<file path="config.mk">
export PLATFORM = asap7
export DESIGN_NAME = prga_decrypt
export DESIGN_NICKNAME = d
export VERILOG_FILES = /design/src/rtl/rc4_pkg.sv /design/src/rtl/prga_decrypt_datapath.sv /design/src/rtl/prga_decrypt.sv
export SDC_FILE = /design/constraint.sdc
export NUM_CORES = 1
export LEC_CHECK = 0
export ABC_AREA = 1
export BUFFER_PORTS_ARGS = -buffer_cell BUFx4_ASAP7_75t_R
export CORE_UTILIZATION = 45
export CORNER = TC
export DETAILED_ROUTE_END_ITERATION = 6
export GPL_ROUTABILITY_DRIVEN = 0
export PLACE_DENSITY = 0.62
export SKIP_LAST_GASP = 1
export SLEW_MARGIN = 20
export SYNTH_ARGS = -nofsm -noshare
export SYNTH_HDL_FRONTEND = slang
export SYNTH_SLANG_ARGS = --single-unit
</file>
<file path="constraint.sdc">
# times in ps, capacitances in fF
create_clock -name clk -period 340 [get_ports clk]
set_input_delay 68 -clock clk [delete_from_list [all_inputs] [get_ports clk]]
set_output_delay 68 -clock clk [all_outputs]
set_load 3 [all_outputs]
</file>
<file path="src/rtl/rc4_pkg.sv">
// ============================================================================
//  Module      : rc4_pkg
//  Description : Shared definitions for the RC4 PRGA decryptor: S-array
//                size and the controller state encoding.
//  Revision    : 1.0 - initial release
// ============================================================================
`default_nettype none

package rc4_pkg;

    // Number of entries in the RC4 permutation array.
    localparam int S_SIZE = 256;

    // Controller states. One byte of keystream costs one pass RD_I..WR_PT.
    typedef enum logic [3:0] {
        ST_IDLE   = 4'd0,
        ST_RD_I   = 4'd1,
        ST_WAIT_I = 4'd2,
        ST_RD_J   = 4'd3,
        ST_WAIT_J = 4'd4,
        ST_WR_I   = 4'd5,
        ST_WR_J   = 4'd6,
        ST_RD_F   = 4'd7,
        ST_WAIT_F = 4'd8,
        ST_WR_PT  = 4'd9,
        ST_DONE   = 4'd10
    } prga_state_e;

endpackage

`default_nettype wire

</file>
<file path="src/rtl/prga_decrypt_datapath.sv">
// ============================================================================
//  Module      : prga_datapath
//  Description : RC4 PRGA datapath. Holds i, j, k, S[i], S[j], keystream
//                byte f and ciphertext byte ct, and decodes the controller
//                state into S-RAM and plaintext-RAM address/data/enables.
//  Ports       : clk, rst        - clock, synchronous active-high reset
//                state           - current controller state
//                clear           - start of run: zero i, j, k
//                s_rdata/ct_rdata- RAM/ROM read data (1-cycle latency)
//                s_*/ct_*/pt_*   - memory interface outputs
//                more_bytes      - k+1 < MSG_LEN (evaluated in WR_PT)
//  Revision    : 1.0 - initial release
// ============================================================================
`default_nettype none

module prga_datapath
    import rc4_pkg::*;
#(
    parameter int MSG_LEN = 32,
    parameter int AW      = 5
) (
    input  logic          clk,
    input  logic          rst,
    input  prga_state_e   state,
    input  logic          clear,
    input  logic [7:0]    s_rdata,
    input  logic [7:0]    ct_rdata,
    output logic [7:0]    s_addr,
    output logic [7:0]    s_wdata,
    output logic          s_wren,
    output logic [AW-1:0] ct_addr,
    output logic [AW-1:0] pt_addr,
    output logic [7:0]    pt_wdata,
    output logic          pt_wren,
    output logic          more_bytes
);

    localparam int C_IDX_W = $clog2(S_SIZE);
    // k carries one spare bit so k == MSG_LEN is representable without wrap.
    localparam int C_KW = AW + 1;
    localparam logic [C_KW-1:0] C_MSG_LEN = C_KW'(MSG_LEN);

    logic [C_IDX_W-1:0] i_q,  i_d;
    logic [C_IDX_W-1:0] j_q,  j_d;
    logic [C_KW-1:0]    k_q,  k_d;
    logic [7:0]         si_q, si_d;
    logic [7:0]         sj_q, sj_d;
    logic [7:0]         f_q,  f_d;
    logic [7:0]         ct_q, ct_d;

    logic               w_s_wr;
    logic               w_pt_wr;
    logic [C_KW-1:0]    w_k_inc;

    assign w_k_inc    = k_q + C_KW'(1);
    assign more_bytes = (w_k_inc < C_MSG_LEN);

    always_comb begin
        i_d     = i_q;
        j_d     = j_q;
        k_d     = k_q;
        si_d    = si_q;
        sj_d    = sj_q;
        f_d     = f_q;
        ct_d    = ct_q;
        s_addr  = 8'd0;
        s_wdata = 8'd0;
        w_s_wr  = 1'b0;
        w_pt_wr = 1'b0;
        case (state)
            ST_IDLE, ST_DONE: begin
                if (clear) begin
                    i_d = '0;
                    j_d = '0;
                    k_d = '0;
                end
            end
            ST_RD_I: begin
                s_addr = i_q + 8'd1;
                i_d    = i_q + 8'd1;
            end
            ST_WAIT_I: begin
                si_d = s_rdata;
                j_d  = j_q + s_rdata;
            end
            ST_RD_J: begin
                s_addr = j_q;
            end
            ST_WAIT_J: begin
                sj_d = s_rdata;
            end
            // When i == j both writes hit one address; the second rewrites
            // the original value, so S[i] is left unchanged.
            ST_WR_I: begin
                s_addr  = i_q;
                s_wdata = sj_q;
                w_s_wr  = 1'b1;
            end
            ST_WR_J: begin
                s_addr  = j_q;
                s_wdata = si_q;
                w_s_wr  = 1'b1;
            end
            ST_RD_F: begin
                s_addr = si_q + sj_q;
            end
            ST_WAIT_F: begin
                f_d  = s_rdata;
                ct_d = ct_rdata;
            end
            ST_WR_PT: begin
                w_pt_wr = 1'b1;
                k_d     = w_k_inc;
            end
            default: ;
        endcase
    end

    // Enables are masked by rst so a reset cycle can never commit a write.
    assign s_wren   = w_s_wr  & ~rst;
    assign pt_wren  = w_pt_wr & ~rst;
    assign pt_wdata = f_q ^ ct_q;
    assign ct_addr  = k_q[AW-1:0];
    assign pt_addr  = k_q[AW-1:0];

    always_ff @(posedge clk) begin
        if (rst) begin
            i_q  <= '0;
            j_q  <= '0;
            k_q  <= '0;
            si_q <= '0;
            sj_q <= '0;
            f_q  <= '0;
            ct_q <= '0;
        end else begin
            i_q  <= i_d;
            j_q  <= j_d;
            k_q  <= k_d;
            si_q <= si_d;
            sj_q <= sj_d;
            f_q  <= f_d;
            ct_q <= ct_d;
        end
    end

endmodule

`default_nettype wire

</file>
<file path="src/rtl/prga_decrypt.sv">
// ============================================================================
//  Module      : prga_decrypt
//  Description : RC4 PRGA decryptor. Walks an already key-scheduled S-array
//                in external RAM, XORs the keystream with MSG_LEN ciphertext
//                bytes and writes the plaintext. 9 cycles per byte.
//  Ports       : clk, rst           - clock, synchronous active-high reset
//                start / done       - run request / run complete (level)
//                s_addr, s_wdata, s_wren, s_rdata - S-array RAM
//                ct_addr, ct_rdata  - ciphertext ROM
//                pt_addr, pt_wdata, pt_wren        - plaintext RAM
//  Revision    : 1.0 - initial release
// ============================================================================
`default_nettype none

module prga_decrypt
    import rc4_pkg::*;
#(
    parameter  int MSG_LEN = 32,
    localparam int AW      = (MSG_LEN > 1) ? $clog2(MSG_LEN) : 1
) (
    input  logic          clk,
    input  logic          rst,
    input  logic          start,
    output logic          done,
    output logic [7:0]    s_addr,
    output logic [7:0]    s_wdata,
    output logic          s_wren,
    input  logic [7:0]    s_rdata,
    output logic [AW-1:0] ct_addr,
    input  logic [7:0]    ct_rdata,
    output logic [AW-1:0] pt_addr,
    output logic [7:0]    pt_wdata,
    output logic          pt_wren
);

    prga_state_e state_q, state_d;
    logic        w_clear;
    logic        w_more_bytes;

    // start is only looked at in IDLE and DONE; every other state simply
    // advances along the fixed 9-state byte sequence.
    always_comb begin
        state_d = state_q;
        w_clear = 1'b0;
        case (state_q)
            ST_IDLE, ST_DONE: begin
                if (start) begin
                    state_d = ST_RD_I;
                    w_clear = 1'b1;
                end
            end
            ST_RD_I:   state_d = ST_WAIT_I;
            ST_WAIT_I: state_d = ST_RD_J;
            ST_RD_J:   state_d = ST_WAIT_J;
            ST_WAIT_J: state_d = ST_WR_I;
            ST_WR_I:   state_d = ST_WR_J;
            ST_WR_J:   state_d = ST_RD_F;
            ST_RD_F:   state_d = ST_WAIT_F;
            ST_WAIT_F: state_d = ST_WR_PT;
            ST_WR_PT:  state_d = w_more_bytes ? ST_RD_I : ST_DONE;
            default:   state_d = ST_IDLE;
        endcase
    end

    always_ff @(posedge clk) begin
        if (rst) begin
            state_q <= ST_IDLE;
        end else begin
            state_q <= state_d;
        end
    end

    assign done = (state_q == ST_DONE);

    prga_datapath #(
        .MSG_LEN (MSG_LEN),
        .AW      (AW)
    ) u_datapath (
        .clk        (clk),
        .rst        (rst),
        .state      (state_q),
        .clear      (w_clear),
        .s_rdata    (s_rdata),
        .ct_rdata   (ct_rdata),
        .s_addr     (s_addr),
        .s_wdata    (s_wdata),
        .s_wren     (s_wren),
        .ct_addr    (ct_addr),
        .pt_addr    (pt_addr),
        .pt_wdata   (pt_wdata),
        .pt_wren    (pt_wren),
        .more_bytes (w_more_bytes)
    );

endmodule

`default_nettype wire

</file>
<file path="asap7_excerpts/config.mk">
# Some lines of asap7/config.mk
# A value set with ?= is a default, which the design's own settings replace.
export DONT_USE_CELLS          = *x1p*_ASAP7* *xp*_ASAP7*
export DONT_USE_CELLS          += SDF* ICG*
export IO_PLACER_H             ?= M4
export IO_PLACER_V             ?= M5
export PLACE_DENSITY ?= 0.60
export MIN_ROUTING_LAYER       ?= M2
export MIN_CLK_ROUTING_LAYER   ?= M4
export MAX_ROUTING_LAYER       ?= M7
</file>
<file path="asap7_excerpts/tech.lef">
# Some lines of asap7/lef/asap7_tech_1x_201209.lef
LAYER M1
  TYPE ROUTING ;
  DIRECTION VERTICAL ;
  PITCH 0.036 ;
  WIDTH 0.018 ;
END M1
LAYER M2
  TYPE ROUTING ;
  DIRECTION HORIZONTAL ;
  WIDTH 0.018 ;
  PITCH 0.045 0.036 ;
END M2
LAYER M3
  TYPE ROUTING ;
  DIRECTION VERTICAL ;
  PITCH 0.036 ;
  WIDTH 0.018 ;
END M3
LAYER M4
  TYPE ROUTING ;
  DIRECTION HORIZONTAL ;
  PITCH 0.048 ;
  WIDTH 0.024 ;
END M4
LAYER M5
  TYPE ROUTING ;
  DIRECTION VERTICAL ;
  PITCH 0.048 ;
  WIDTH 0.024 ;
END M5
LAYER M6
  TYPE ROUTING ;
  DIRECTION HORIZONTAL ;
  PITCH 0.064 ;
  WIDTH 0.032 ;
END M6
LAYER M7
  TYPE ROUTING ;
  DIRECTION VERTICAL ;
  PITCH 0.064 ;
  WIDTH 0.032 ;
  TYPE ROUTING ;
  DIRECTION VERTICAL ;
END M7
# Some lines of asap7/lef/asap7sc7p5t_28_R_1x_220121a.lef
SITE asap7sc7p5t
  CLASS CORE ;
  SIZE 0.054 BY 0.270 ;
END asap7sc7p5t
</file>
<file path="asap7_excerpts/setRC.tcl">
# Some lines of asap7/setRC.tcl
# Resistance in kohm and capacitance in fF, per um of wire. Final timing uses extracted values instead.
set_layer_rc -layer M2 -resistance 4.62311E-02 -capacitance 1.84542E-01
set_layer_rc -layer M3 -resistance 3.63251E-02 -capacitance 1.53955E-01
set_layer_rc -layer M4 -resistance 2.03083E-02 -capacitance 1.89434E-01
set_layer_rc -layer M5 -resistance 1.93005E-02 -capacitance 1.71593E-01
set_layer_rc -layer M6 -resistance 1.18619E-02 -capacitance 1.76146E-01
set_layer_rc -layer M7 -resistance 1.25311E-02 -capacitance 1.47030E-01
set_wire_rc -signal -resistance 3.23151E-02 -capacitance 1.73323E-01
set_wire_rc -clock -resistance 5.13971E-02 -capacitance 1.44549E-01
</file>
<file path="asap7_excerpts/cells.lib">
/* Excerpt of the cell library that the flow read, with its values unchanged. It holds, for a
   selection of cell families, the type with the most total area after synthesis of the first run.
   Some cells of the worst setup path after layout of the first run are included. Some of that
   path's arcs have their delay table, with only the index points near the path's slews and loads.
   Of an arc's conditions, only those that set its delay on the path are kept. Units and nominal
   conditions, the same in each file, are given once. Other cells, attributes and tables are
   omitted. */
/* asap7/lib/NLDM/asap7sc7p5t_AO_RVT_TT_nldm_211120.lib.gz */
library (asap7sc7p5t_AO_RVT_TT_nldm_211120) {
  delay_model : table_lookup;
  capacitive_load_unit (1,ff);
  leakage_power_unit : "1pW";
  time_unit : "1ps";
  voltage_unit : "1V";
  input_threshold_pct_fall : 50;
  input_threshold_pct_rise : 50;
  nom_temperature : 25;
  nom_voltage : 0.7;
  output_threshold_pct_fall : 50;
  output_threshold_pct_rise : 50;
  slew_lower_threshold_pct_fall : 10;
  slew_lower_threshold_pct_rise : 10;
  slew_upper_threshold_pct_fall : 90;
  slew_upper_threshold_pct_rise : 90;
  operating_conditions (PVT_0P7V_25C) {
    process : 1;
    temperature : 25;
    voltage : 0.7;
  }
  lu_table_template (delay_template_7x7_x1) {
    variable_1 : input_net_transition;
    variable_2 : total_output_net_capacitance;
  }
  cell (AOI21x1_ASAP7_75t_R) {
    area : 0.11664;
    pin (Y) {
      direction : output;
      function : "(!A1 * !B) + (!A2 * !B)";
      timing () {
        related_pin : "A2";
        timing_sense : negative_unate;
        timing_type : combinational;
        cell_fall (delay_template_7x7_x1) {
          index_1 ("5, 10, 20");
          index_2 ("0.72, 1.44, 2.88, 5.76");
          values ( \
            "7.811, 9.91174, 14.0489, 22.2616", \
            "9.02455, 11.1392, 15.2868, 23.5011", \
            "10.9649, 13.3614, 17.7008, 25.9404" \
          );
        }
      }
    }
    pin (A1) {
      direction : input;
      capacitance : 1.11252;
    }
    pin (A2) {
      direction : input;
      capacitance : 0.963289;
    }
    pin (B) {
      direction : input;
      capacitance : 1.13437;
    }
  }
}
/* asap7/lib/NLDM/asap7sc7p5t_INVBUF_RVT_TT_nldm_220122.lib.gz */
library (asap7sc7p5t_INVBUF_RVT_TT_nldm_211120) {
  lu_table_template (delay_template_7x7_x1) {
    variable_1 : input_net_transition;
    variable_2 : total_output_net_capacitance;
  }
  cell (BUFx3_ASAP7_75t_R) {
    area : 0.08748;
    pin (Y) {
      direction : output;
      function : "A";
      timing () {
        related_pin : "A";
        timing_sense : positive_unate;
        timing_type : combinational;
        cell_rise (delay_template_7x7_x1) {
          index_1 ("20, 40");
          index_2 ("1.44, 2.88");
          values ( \
            "20.3993, 22.7706", \
            "25.6271, 28.069" \
          );
        }
      }
    }
    pin (A) {
      direction : input;
      capacitance : 0.62959;
    }
  }
}
/* asap7/lib/NLDM/asap7sc7p5t_OA_RVT_TT_nldm_211120.lib.gz */
library (asap7sc7p5t_OA_RVT_TT_nldm_211120) {
  lu_table_template (delay_template_7x7_x1) {
    variable_1 : input_net_transition;
    variable_2 : total_output_net_capacitance;
  }
  cell (OA21x2_ASAP7_75t_R) {
    area : 0.10206;
    leakage_power () {
      value : 177.822;
    }
    pin (Y) {
      direction : output;
      function : "(A1 * B) + (A2 * B)";
    }
    pin (A1) {
      direction : input;
      capacitance : 0.554684;
    }
    pin (A2) {
      direction : input;
      capacitance : 0.584891;
    }
    pin (B) {
      direction : input;
      capacitance : 0.572654;
    }
  }
  cell (OAI21x1_ASAP7_75t_R) {
    area : 0.11664;
    pin (Y) {
      direction : output;
      function : "(!A1 * !A2) + (!B)";
      timing () {
        related_pin : "B";
        timing_sense : negative_unate;
        timing_type : combinational;
        when : "(!A1 * A2)";
        cell_fall (delay_template_7x7_x1) {
          index_1 ("10, 20, 40");
          index_2 ("0.72, 1.44");
          values ( \
            "9.81541, 11.8825", \
            "12.418, 15.0063", \
            "15.9785, 19.4435" \
          );
        }
      }
    }
    pin (A1) {
      direction : input;
      capacitance : 1.1124;
    }
    pin (A2) {
      direction : input;
      capacitance : 0.952497;
    }
    pin (B) {
      direction : input;
      capacitance : 1.25069;
    }
  }
}
/* asap7/lib/NLDM/asap7sc7p5t_SEQ_RVT_TT_nldm_220123.lib */
library (asap7sc7p5t_SEQ_RVT_TT_nldm_220123) {
  lu_table_template (delay_template_7x7) {
    variable_1 : input_net_transition;
    variable_2 : total_output_net_capacitance;
  }
  cell (DFFHQNx1_ASAP7_75t_R) {
    area : 0.2916;
    leakage_power () {
      value : 229.737;
    }
    pin (QN) {
      direction : output;
      function : "IQN";
      timing () {
        related_pin : "CLK";
        timing_sense : non_unate;
        timing_type : rising_edge;
        cell_rise (delay_template_7x7) {
          index_1 ("20, 40, 80");
          index_2 ("1.44, 2.88, 5.76, 11.52");
          values ( \
            "56.7494, 64.6866, 77.9935, 101.628", \
            "62.1524, 70.0953, 83.3979, 107.046", \
            "69.5804, 77.5282, 90.8352, 114.478" \
          );
        }
      }
    }
    pin (CLK) {
      direction : input;
      capacitance : 0.474736;
    }
    pin (D) {
      direction : input;
      capacitance : 0.558822;
    }
    ff (IQN,IQNN) {
      clocked_on : "CLK";
      next_state : "!D";
    }
  }
}
/* asap7/lib/NLDM/asap7sc7p5t_SIMPLE_RVT_TT_nldm_211120.lib.gz */
library (asap7sc7p5t_SIMPLE_RVT_TT_nldm_211120) {
  lu_table_template (delay_template_7x7_x1) {
    variable_1 : input_net_transition;
    variable_2 : total_output_net_capacitance;
  }
  cell (NAND2x1_ASAP7_75t_R) {
    area : 0.08748;
    leakage_power () {
      value : 91.2355;
    }
    pin (Y) {
      direction : output;
      function : "(!A) + (!B)";
    }
    pin (A) {
      direction : input;
      capacitance : 0.990183;
    }
    pin (B) {
      direction : input;
      capacitance : 0.990331;
    }
  }
  cell (NOR2x2_ASAP7_75t_R) {
    area : 0.1458;
    pin (Y) {
      direction : output;
      function : "(!A * !B)";
      timing () {
        related_pin : "B";
        timing_sense : negative_unate;
        timing_type : combinational;
        cell_fall (delay_template_7x7_x1) {
          index_1 ("20, 40");
          index_2 ("1.44, 2.88, 5.76, 11.52");
          values ( \
            "11.8038, 14.945, 20.0166, 29.4381", \
            "15.4181, 19.7415, 26.3428, 36.6075" \
          );
        }
      }
    }
    pin (A) {
      direction : input;
      capacitance : 1.93079;
    }
    pin (B) {
      direction : input;
      capacitance : 2.05083;
    }
  }
}
</file>
Yosys cells after proc, flatten, opt, wreduce, memory -nomap -nowiden. Index checks and enable logic that the tools add are counted.

Logic and storage cells: 53. Bits of input ports: 19. Output and inout bits: 37. ROM bits: 0. Memory bits (writable): 0. Memories kept: 0. Bits in registers: 58. Bits in latches: 0.

$lt $le $gt $ge: 1. Reduce and logical (&&, ||, !) cells: 10. Bitwise operators: 4. Eq/ne operators: 12. Shift-type cells: 0. Div/mod/pow operators: 0. Multiply operators: 0. Mux-type cells: 14. Add/subtract/negate cells: 4.

Operator list (count): $pmux 8 s2 (3); $pmux 4 s10 (1); $pmux 8 s4 (1); $add 8x8->8 (2); $eq 4x3->1 const B (4); $eq 4x4->1 const B (3); $pmux 6 s2 (1); $add 8x1->8 const B (1); $eq 4x2->1 const B (2); $mux 4 (2); $mux 8 (1); $xor 8x8->8 (1); $add 6x1->6 const B (1); $lt 6x6->1 const B (1); $mux 6 (1); $reduce_and 2->1 (3); $reduce_bool 2->1 (3); $reduce_or 2->1 (3); $eq 4x1->1 const B (1); $logic_not 4->1 (1); $mux 1 (4); $and 1x1->1 (2); $ne 2x1->1 const B (1); $ne 2x2->1 const B (1); $not 1->1 (1).

Depth between registers and ports, before layout. Gate-level depths: netlist of the first run.

Depth after elaboration: 5. Gate-level depth with buffers: 11. Mapped depth without buffers: 11.

By module. Synthesis of the first run repeated with hierarchy kept, for this count alone.

Cells, all modules: 510. Area total of the unflattened synthesis: 59.020 µm².

By module, submodules not included: prga_datapath (sequential area each 15.746 µm², area an instance 53.756 µm², cells each 468, instances 1); prga_decrypt (sequential area each 1.166 µm², area an instance 5.263 µm², cells each 42, instances 1).

Worst setup path after synthesis of the first run. No wires, ideal clock.

Path kind: register to output. From: register state_q[1]. To: output port s_addr[2]. Path slack: 32.2 ps. Cell stages (with the launch flop): 6. Arrival: 239.8 ps. Path buffers: 0. Data required time: 272.0 ps. Path through: DFFHQNx1 NOR2x2 AND2x4 AOI21x1 NOR2x1 OR4x1.

Word-level cells in the longest chain between the ends: 3. Elaborated cells on any way between the ends: 7. Classes of those cells: 5 x eq/ne; 1 x mux; 1 x reduce/logical.

RTL lines: start, declared (RTL line prga_decrypt.sv:36) `prga_state_e state_q, state_d;`; start signal, assigned (RTL line prga_decrypt.sv:69) `state_q <= state_d;`; $eq 4x2->1 or $eq 4x3->1 (tied branches) (RTL line prga_decrypt_datapath.sv:70) `case (state)`; $reduce_or 2->1 (no line); $pmux 8 s4 (*) (RTL line prga_decrypt_datapath.sv:70); end, declared (RTL line prga_decrypt.sv:25) `output logic [7:0] s_addr,`.

Mark *: on every way between the ends. The rest lies on a longest branch, timed or not.

Worst setup path after layout of the first run.
From: register u_datapath.i_q[0]. To: output port s_addr[6].

Word-level cells in the longest chain between the ends: 2.

RTL lines: start, declared (RTL line prga_decrypt_datapath.sv:43) `logic [C_IDX_W-1:0] i_q, i_d;`; start signal, assigned (RTL line prga_decrypt_datapath.sv:136) `i_q <= i_d;`; $add 8x1->8 (RTL line prga_decrypt_datapath.sv:79) `s_addr = i_q + 8'd1;`; $pmux 8 s4 (RTL line prga_decrypt_datapath.sv:70).

No other way between the ends.

Use of the excerpt's cells after synthesis of the first run.
Cells by type: DFFHQNx1 (count 58, area of all instances 16.913 µm²); NAND2x1 (count 55, area of all instances 4.811 µm²); OA21x2 (count 36, area of all instances 3.674 µm²); AOI21x1 (count 28, area of all instances 3.266 µm²); OAI21x1 (count 15, area of all instances 1.750 µm²); BUFx3 (count 6, area of all instances 0.525 µm²); NOR2x2 (count 3, area of all instances 0.437 µm²); types not in the excerpt (27) (count 258, area of all instances 23.926 µm²); all cells (count 459, area of all instances 55.302 µm²).

Slew, load and delay along the final worst setup path of the first run. Extracted parasitics: loads include the wires, and delays are computed at the effective capacitance, not at the whole load.

Path kind: register to output. Launch clock arrival: 62.0 ps.

Arc by arc: DFFHQNx1 (pins CLK to QN, transitions rise to rise, input wire delay 0.0 ps, input transition 20.6 ps, output load 2.98 fF, arc delay 65.2 ps); NOR2x2 (pins A to Y, transitions rise to fall, input wire delay 0.2 ps, input transition 38.4 ps, output load 2.69 fF, arc delay 20.8 ps); NAND2x2 (pins A to Y, transitions fall to rise, input wire delay 0.3 ps, input transition 20.9 ps, output load 3.76 fF, arc delay 20.6 ps); NOR2x2 (pins B to Y, transitions rise to fall, input wire delay 0.5 ps, input transition 25.1 ps, output load 4.27 fF, arc delay 18.5 ps); NAND2x2 (pins B to Y, transitions fall to rise, input wire delay 0.8 ps, input transition 29.6 ps, output load 2.93 fF, arc delay 19.7 ps); BUFx3 (pins A to Y, transitions rise to rise, input wire delay 0.2 ps, input transition 23.5 ps, output load 2.21 fF, arc delay 22.5 ps); AOI21x1 (pins A2 to Y, transitions rise to fall, input wire delay 0.2 ps, input transition 11.3 ps, output load 2.45 fF, arc delay 14.3 ps); AOI21x1 (pins A2 to Y, transitions fall to rise, input wire delay 0.3 ps, input transition 31.4 ps, output load 1.91 fF, arc delay 21.4 ps); OAI21x1 (pins B to Y, transitions rise to fall, input wire delay 0.4 ps, input transition 26.5 ps, output load 1.28 fF, arc delay 15.8 ps); BUFx6f (pins A to Y, transitions fall to fall, input wire delay 0.1 ps, input transition 17.1 ps, output load 3.12 fF, arc delay 20.3 ps).

Arrival: 304.5 ps. Data required time: 272.0 ps. Path slack: -32.5 ps.

==> results of run 1 <==
## area by class of cell
type                    count  area (um2)
repair buffers             91       9.433
flip-flops and latches     58       16.93
fillers                   657       50.81
clock buffers              15       2.245
multi-input cells         310       34.10
clock inverters             1     0.07290
inverters                  63       3.047
well taps                  80       2.333
## worst register-to-register path, stage by stage (launching register included)
cell,delay [ps]
DFFHQNx1,59
INVx1,22
NAND2x1,17
FAx1,37
FAx1,29
INVx1,22
OAI21x1,18
AOI21x1,27
AND2x2,29
OAI21x1,10
NAND2x1,15
AOI21x1,10
## what timing repair did
item                                    4_1_cts  5_1_grt
setup buffers                                 8        8
pin swaps                                    13       12
gates resized for setup                      31       14
endpoints found under the setup margin       17       18
## sequential cells by signal, summed over array words and instances (netlist names)
name	flops
u_datapath.i_q	8
u_datapath.sj_q	8
u_datapath.f_q	8
u_datapath.si_q	8
u_datapath.j_q	8
u_datapath.k_q	6
state_q	4
u_datapath.ct_q	8
## where the power goes
| group | leakage, uW | switching [uW] | internal (uW) | total [uW] |
|---|---|---|---|---|
| Combinational | 0.0577 | 209 | 196 | 405 |
| Clock | 0.00316 | 78.3 | 129 | 208 |
| Sequential | 0.0129 | 39.8 | 269 | 309 |
| Total | 0.0738 | 327 | 595 | 922 |
## metrics by stage
| step | total power [uW] | setup WS [ps] | std cells | cell area [um2] |
|---|---|---|---|---|
| floorplan | 621.7 | 32.24 | 459 | 55.30 |
| global placement | 688.2 | 11.01 | 586 | 62.80 |
| detailed placement | 690.5 | 6.727 | 586 | 62.80 |
| CTS | 908.8 | -39.85 | 610 | 66.79 |
| global route | 950.8 | -43.87 | 618 | 68.16 |
| finish | 921.6 | -32.54 | 618 | 68.16 |
## layout by cell type, fill, tap and decap left out, types with 4 or more instances in the layout
master	Yosys	routed
BUFx10	0	4
OA21x2	36	36
BUFx4	0	56
AND2x4	3	6
AO21x1	7	7
BUFx3	6	30
AOI21x1	28	28
NOR2x2	3	10
OAI22x1	7	7
AO32x1	8	8
AND2x2	22	19
OAI21x1	15	15
NAND2x1	55	53
OR3x1	7	7
XNOR2x2	8	8
DFFHQNx1	58	57
NOR2x1	32	25
AND3x1	23	21
XOR2x2	13	13
NAND2x2	4	6
BUFx6f	1	13
INVx2	8	7
OA211x2	24	24
INVx1	54	51
## layer usage
layer	vias to the layer above	GRT usage [%]
M4	45	3.317
M1	1646	-
M3	158	17.58
M2	2137	18.99
M7	-	0
M5	0	2.422
M6	0	0
## synthesized netlist by cell type (all sizes together), types with 7 or more instances
library cell	instances
DFFHQN	58
BUF	28
INV	63
OAI21	15
NOR2	35
AOI21	28
OR3	7
XNOR2	8
OA211	24
AO21	7
AND3	24
NAND2	59
OA21	36
XOR2	13
AND2	25
OAI22	7
AO32	8
## how the worst max path moves through the flow
stage | startpoint | endpoint | cells after the start
after global routing | state_q[3] | s_addr[2] | 8
after global placement | state_q[0] | s_addr[6] | 8
final | u_datapath.i_q[0] | s_addr[6] | 9
after CTS | state_q[3] | s_addr[2] | 8
after floorplan | state_q[1] | s_addr[2] | 5
after detailed placement | state_q[0] | s_addr[6] | 8
## kinds of logic after synthesis
logic type / synth area share [%]
AND/OR/NAND/NOR: 26.23
AO/OA/AOI/OAI: 26.26
buffers and inverters: 9.254
flip-flops: 30.58
XOR/XNOR: 6.090
adder cells (fa/ha/maj): 1.582
==> metrics, run 1 <==
outcome=complete, but fails checks; failing checks=setup timing; # setup viols final=17; core area=119.0 um2; Synth Flop Type=DFFHQNx1; total clock sinks=58; critical path type=flop to primary output; Leak=0.07377 uW; Initial Util=46.48%; PD cells=13520 mW/mm2; Hold Path End=u_datapath.k_q[4]; RR Endpoint=u_datapath.j_q[7]; WP data arrival=305 ps; Crit-path slowest cell=DFFHQNx1; grt ovf=0; Slew HR=67.41%; CTS clk-pin slew, worst paths=21 ps; Tmin final=372.5 ps; skew final=4.078 ps; fin util=57.29%; WL M2=465 um; Final nets=555; unrepaired setup endpoints after global routing=yes; CTS Buffer Depth=2; Via Count=3986; R2R depth=11; vias in the first global route=3841; largest stage delay on the critical path=65 ps; hold buffer count at CTS=0; DRC=0; FMAX=2.684 GHz; die width=13.09 um; CTS tree=built; first-pass GRT wire length=1839 um; kind of end point of the critical path=primary output; startpoint types=flop; DR WL M3=579 um; Top Ports=56; synth top area cells=DFFHQNx1 (31%), NAND2x1 (8.7%), OA21x2 (6.6%); Slew Limit Fails=0; post-synth cell types=34; Slew @ Worst Pin=104.3 ps; Reg-to-Reg Start=u_datapath.j_q[0]; M4 WL=81 um; gr usage total=8.672%; FP Rows=40; area of the mapped netlist=55.30 um2; Clock Latency Late Sink=63 ps; TritonRoute pass-1 iters=4; TritonCTS buffer count=9; Max Cap Viol=0; Avg Cell Area, Syn=0.1205 um2; uppermost layer routed=M5; CP Max Fanout=3; CP top delay family=simple AND/OR/NAND/NOR gates; Synth async-reset ratio=0%; largest net degree at the start of global routing=34; Antenna diodes=0; Die Ht=13.09 um; PortBufs=55; Syn Nets=481; post-synthesis register bit count=58; cells after synthesis=459; Vias/cell=6.450; hold crit path type=input port to flop; share of the synthesized area in the top cell type=30.58%; Layout area overhead=23.25%; Detailed Route WL=1157 um; post-detail-place hpwl=872 um; Detail Route Antenna Nets=0; final hold violation count=0; root buffer cell=BUFx4; Min Hold Slack=30.80 ps; share of cells above drive strength 1=46.65%; Die ar.=171.2 um2; internal reg-to-reg setup slack=40 ps; Final WS setup=-32.54 ps; Hold Crit Start=rst; peak supply drop=0.005635 V; number of DRC markers in iteration 0=66; worst path bufs/invs=2; Final period util=109.6%; Routed WL per cell=1.872 um; register area share after synthesis=30.58%; crit path cell chain=NOR2x2 -> NAND2x2 -> NOR2x2 -> NAND2x2 -> BUFx3 -> AOI21x1 -> AOI21x1 -> OAI21x1 -> BUFx6f; Worst EP required=272 ps; Synth warnings=1; area leader, netlist=DFFHQNx1; Hold Path Depth=2; Setup TNS Final=-323.2 ps; Max H-tree Level=3
No activity file was read; power rests on OpenSTA's default activity.
==> inputs of run 2 (changes only) <==
Settings changed: BUFFER_PORTS_ARGS -buffer_cell BUFx4_ASAP7_75t_R to default, CTS_CLUSTER_SIZE from default to 16, DONT_BUFFER_PORTS from default to 1, PLACE_DENSITY 0.62 to 0.58.
==> metrics, run 2 (same netlist as run 1, synthesis figures left out) <==
grt ovf=0 (unchanged); hold crit path type=input port to flop (unchanged); share of cells above drive strength 1=40.04% (was 46.65%); WP data arrival=289 ps (was 305 ps); total clock sinks=58 (unchanged); Via Count=3869 (was 3986); startpoint types=flop (unchanged); Max H-tree Level=3 (unchanged); CTS Buffer Depth=2 (unchanged); skew final=3.987 ps (was 4.078 ps); number of DRC markers in iteration 0=65 (was 66); Routed WL per cell=1.965 um (was 1.872 um); Slew Limit Fails=0 (unchanged); Top Ports=56 (unchanged); core area=119.0 um2 (unchanged); # setup viols final=8 (was 17); Vias/cell=6.824 (was 6.450); Slew @ Worst Pin=111.7 ps (was 104.3 ps); peak supply drop=0.005377 V (was 0.005635 V); kind of end point of the critical path=primary output (unchanged); Die ar.=171.2 um2 (unchanged); unrepaired setup endpoints after global routing=yes (unchanged); pre-CTS WS=22.61 ps (was 6.727 ps); Max Cap Viol=0 (unchanged); most frequent cells in the layout=DFFHQNx1 (57), NAND2x1 (54), INVx1 (51) (was DFFHQNx1 (57), BUFx4 (56), NAND2x1 (53)); largest net degree at the start of global routing=39 (was 34); outcome=complete, but fails checks (unchanged); first-pass GRT wire length=1763 um (was 1839 um); Slew HR=65.11% (was 67.41%); final hold violation count=0 (unchanged); Tmin final=357.2 ps (was 372.5 ps); DRC=0 (unchanged); post-detail-place hpwl=818.8 um (was 872 um); TritonRoute pass-1 iters=2 (was 4); critical path type=flop to primary output (unchanged); Initial Util=46.48% (unchanged); Final WS setup=-17.24 ps (was -32.54 ps); CP Max Fanout=8 (was 3); PD cells=13660 mW/mm2 (was 13520 mW/mm2); TritonCTS buffer count=9 (unchanged); CTS clk-pin slew, worst paths=20 ps (was 21 ps); Final period util=105.1% (was 109.6%); gr usage total=8.256% (was 8.672%); Layout area overhead=11.34% (was 23.25%); Detail Route Antenna Nets=0 (unchanged); CTS tree=built (unchanged); Tot Pwr=841.2 uW (was 921.6 uW); die width=13.09 um (unchanged); Detailed Route WL=1114 um (was 1157 um); Leak=0.06120 uW (was 0.07377 uW); failing checks=setup timing (unchanged); Die Ht=13.09 um (unchanged); FP Rows=40 (unchanged); Worst EP required=272 ps (about the same); Final nets=505 (was 555); vias in the first global route=3567 (was 3841); commonest non-fill, non-tap cell in the layout=DFFHQNx1 (unchanged); FMAX=2.799 GHz (was 2.684 GHz); Antenna diodes=0 (unchanged); fin util=51.75% (was 57.29%); PortBufs=0 (was 55); root buffer cell=BUFx4 (unchanged); Clock Latency Late Sink=61 ps (was 63 ps)
## run 2: cell types whose count changed in the layout (fill, tap and decap cells not counted), sizes merged
| cell | previous run | this run |
|---|---|---|
| BUF | 106 | 55 |
## run 2: area by class of cell
type,instances,area [um2]
well taps,80,2.333
flip-flops and latches,58,16.93
multi-input cells,310,33.65
repair buffers,41,3.980
clock inverters,1,0.07290
clock buffers,14,1.545
fillers,670,57.40
inverters,63,3.062
## run 2: timing repair
| item | in CTS | in global routing |
|---|---|---|
| resized for setup | 18 | 3 |
| setup buffers | 18 | 14 |
| cloned | 0 | 0 |
| endpoints found under the setup margin | 8 | 10 |
| hold buffers | 1 | 0 |
| hold endpoints to repair | 7 | 0 |
| pin swaps | 12 | 14 |
## run 2: worst max-delay path, stage by stage (launching register included)
cell and delay (ps):
DFFHQNx1 70, INVx4 19, NOR2x2 13, AND2x4 23, AOI21x1 13, BUFx6f 25
NOR2x1 11, OR4x1 50
## run 2: routing by layer
metal  up-vias  wire, um  track usage, %
M1        1545         -               -
M2        2090       461           19.67
M3         189       518           15.30
M4          45        91           2.819
M5           0        42           2.813
M6           0         0               0
M7           -         0               0
## run 2: final timing paths
path | from | to | slack (ps) | cells after the start
worst min-delay path | rst | state_q[1] | 14 | 2
worst max register to register | state_q[0] | u_datapath.k_q[1] | 27 | 10
worst max-delay path | state_q[0] | s_addr[2] | -17 | 7
worst min register to register | state_q[3] | state_q[2] | 69 | 1
## run 2: per-stage QoR
stage | TNS (ps) | cells | instance area [um2] | hold slack, ps
floorplan | 0 | 459 | 55.30 | 66.28
global placement | 0 | 520 | 56.34 | 64.41
detailed placement | 0 | 520 | 56.34 | 64.90
CTS | -103.7 | 554 | 60.29 | 12.88
global route | -191.8 | 567 | 61.57 | 11.99
finish | -94.40 | 567 | 61.57 | 14.03
## run 2: where the power goes
group | internal (uW) | switching [uW] | leakage [uW]
clock network | 79.7 | 73.5 | 0.00194
registers | 270 | 40.0 | 0.0129
logic | 177 | 201 | 0.0464
==> inputs of run 3 (changes only) <==
Settings changed: CELL_PAD_IN_SITES_DETAIL_PLACEMENT from default to 1, CELL_PAD_IN_SITES_GLOBAL_PLACEMENT from default to 1, PLACE_DENSITY 0.58 to 0.74.
Clock period 340 ps to 316 ps, I/O delays scaled along.
==> metrics, run 3 (same netlist as run 1, synthesis figures left out) <==
share of cells above drive strength 1=42.97% (was 40.04%); Finished Cell Area=64.14 um2 (was 61.57 um2); Tmin final=353.4 ps; root buffer cell=BUFx4 (unchanged); WP data arrival=290 ps (was 289 ps); TritonRoute pass-1 iters=3 (was 2); Top Ports=56 (unchanged); Crit-path slowest cell=DFFHQNx1 (unchanged); die width=13.09 um (unchanged); Routed WL per cell=2.067 um (was 1.965 um); Hold Crit Start=rst (unchanged); Max H-tree Level=3 (unchanged); CTS clk-pin slew, worst paths=22 ps (was 20 ps); FMAX=2.829 GHz; Via Count=3944 (was 3869); # setup viols final=16 (was 8); sequential share of power=34.0% (was 36.8%); FP Rows=40 (unchanged); vias in the first global route=3900 (was 3567); Final nets=522 (was 505); Clock Latency Late Sink=62 ps (was 61 ps); CTS tree=built (unchanged); largest stage delay on the critical path=65 ps (was 70 ps); Placed Cells=528 (was 520); Slew HR=75.83% (was 65.11%); Comb power frac=43.5% (was 45.0%); Non-Filler Instances=585 (was 567); R2R depth=11 (was 10); Area after DPL=57.04 um2 (was 56.34 um2); outcome=complete, but fails checks (unchanged); Initial Util=46.48% (unchanged); startpoint types=flop (unchanged); Min Hold Slack=9.770 ps (was 14.03 ps); Die Ht=13.09 um (unchanged); PD cells=15260 mW/mm2 (was 13660 mW/mm2); RR Endpoint=u_datapath.j_q[7] (was u_datapath.k_q[1]); DRC=0 (unchanged); gr usage total=9.014% (was 8.256%); final hold violation count=0 (unchanged); Detail Route Antenna Nets=0 (unchanged); Tot Pwr=978.8 uW (was 841.2 uW); Vias/cell=6.742 (was 6.824); unrepaired setup endpoints after global routing=yes (unchanged); number of DRC markers in iteration 0=44 (was 65); Layout area overhead=15.98% (was 11.34%); largest net degree at the start of global routing=46 (was 39); hold crit path type=input port to flop (unchanged); pre-CTS WS=3.943 ps (was 22.61 ps); post-detail-place hpwl=889.6 um (was 818.8 um); sw power=366.1 uW (was 314.5 uW); CTS Buffer Depth=2 (unchanged); Hold Path Depth=2 (unchanged); first-pass GRT wire length=1919 um (was 1763 um); Sw Ratio=37.41% (was 37.38%); Final WS setup=-37.43 ps (was -17.24 ps); Reg-to-Reg Start=u_datapath.j_q[0] (was state_q[0]); grt ovf=0 (unchanged); commonest non-fill, non-tap cell in the layout=DFFHQNx1 (unchanged); kind of end point of the critical path=primary output (unchanged); Hold Path End=state_q[1] (unchanged); Clock Power Share=22.5% (was 18.2%); TritonCTS buffer count=9 (unchanged); CP Max Fanout=8 (unchanged); total clock sinks=58 (unchanged); internal power=612.6 uW (was 526.7 uW); Antenna diodes=0 (unchanged); critical path type=flop to primary output (unchanged); Slew Limit Fails=0 (unchanged); Detailed Route WL=1209 um (was 1114 um); peak supply drop=0.005154 V (was 0.005377 V); Final period util=111.8%; Max Cap Viol=0 (unchanged); Worst EP required=253 ps (was 272 ps); PortBufs=0 (unchanged); Slew @ Worst Pin=77.35 ps (was 111.7 ps); most frequent cells in the layout=DFFHQNx1 (56), NAND2x1 (53), INVx1 (51) (was DFFHQNx1 (57), NAND2x1 (54), INVx1 (51)); crit path cell chain=INVx2 -> NOR2x2 -> AND2x4 -> AOI21x1 -> BUFx6f -> NOR2x1 -> OR4x1 (was INVx4 -> NOR2x2 -> AND2x4 -> AOI21x1 -> BUFx6f -> NOR2x1 -> OR4x1); Die ar.=171.2 um2 (unchanged); core area=119.0 um2 (unchanged); skew final=3.976 ps (was 3.987 ps); Leak=0.06624 uW (was 0.06120 uW); failing checks=setup timing (unchanged); internal reg-to-reg setup slack=14 ps (was 27 ps)
==> run 3: cell count changes in the layout (fill, tap and decap cells not counted), sizes merged <==
cell,change
BUF,+14
INV,+4
==> run 3: stage by stage <==
| step | setup TNS (ps) | util [%] |
|---|---|---|
| after global placement | 0 | 47.94 |
| after floorplan | 0 | - |
| after detailed placement | 0 | 47.94 |
| final | -457.8 | 53.91 |
| after global routing | -630.1 | 53.91 |
| after CTS | -379.3 | 52.95 |
==> run 3: layout make-up <==
cell class,count,area (um2)
timing repair buffer,58,5.497
clock buffer,11,1.793
sequential,58,16.94
inverter,63,3.062
multi-input combinational,310,34.03
clock inverter,5,0.4811
fill,852,54.84
tap,80,2.333
==> run 3: timing repair <==
action / CTS / global route
setup endpoints to repair: 18 / 19
pin swaps: 19 / 20
setup buffers: 27 / 14
resized for setup: 27 / 0
endpoints found under the hold margin: 7 / 0
hold buffers: 1 / 0
==> run 3: critical path, delay by kind of cell, from the launching register on <==
family          cells  cell delay (ps)
buf+inv             2               44
simple gates        4              102
flops               1               65
compound gates      1               14
==> run 3: power groups by stage <==
stage	combinational (uW)	clock, uW	sequential [uW]
2_1_floorplan	331	0	338
3_3_place_gp	362	0	340
3_5_place_dp	367	0	341
4_1_cts	417	223	332
5_1_grt	447	230	335
6_report	426	220	332
==> run 3: routing by layer <==
layer | vias up | wire length, um | share of wire, % | global-route usage, %
M1 | 1580 | - | - | -
M2 | 2163 | 480 | 40 | 19.88
M3 | 157 | 601 | 50 | 18.69
M4 | 44 | 91 | 7.5 | 2.843
M5 | 0 | 36 | 3.0 | 2.422
M6 | 0 | 0 | 0 | 0
M7 | - | 0 | 0 | 0
==> run 3: how the worst max path moves through the flow <==
stage	start	depth (start not counted)	endpoint
after floorplan	state_q[1]	5	s_addr[2]
after global placement	state_q[3]	7	s_addr[6]
after detailed placement	state_q[3]	7	s_addr[6]
after CTS	u_datapath.si_q[0]	8	s_addr[6]
after global routing	state_q[3]	7	s_addr[2]
final	state_q[3]	7	s_addr[2]
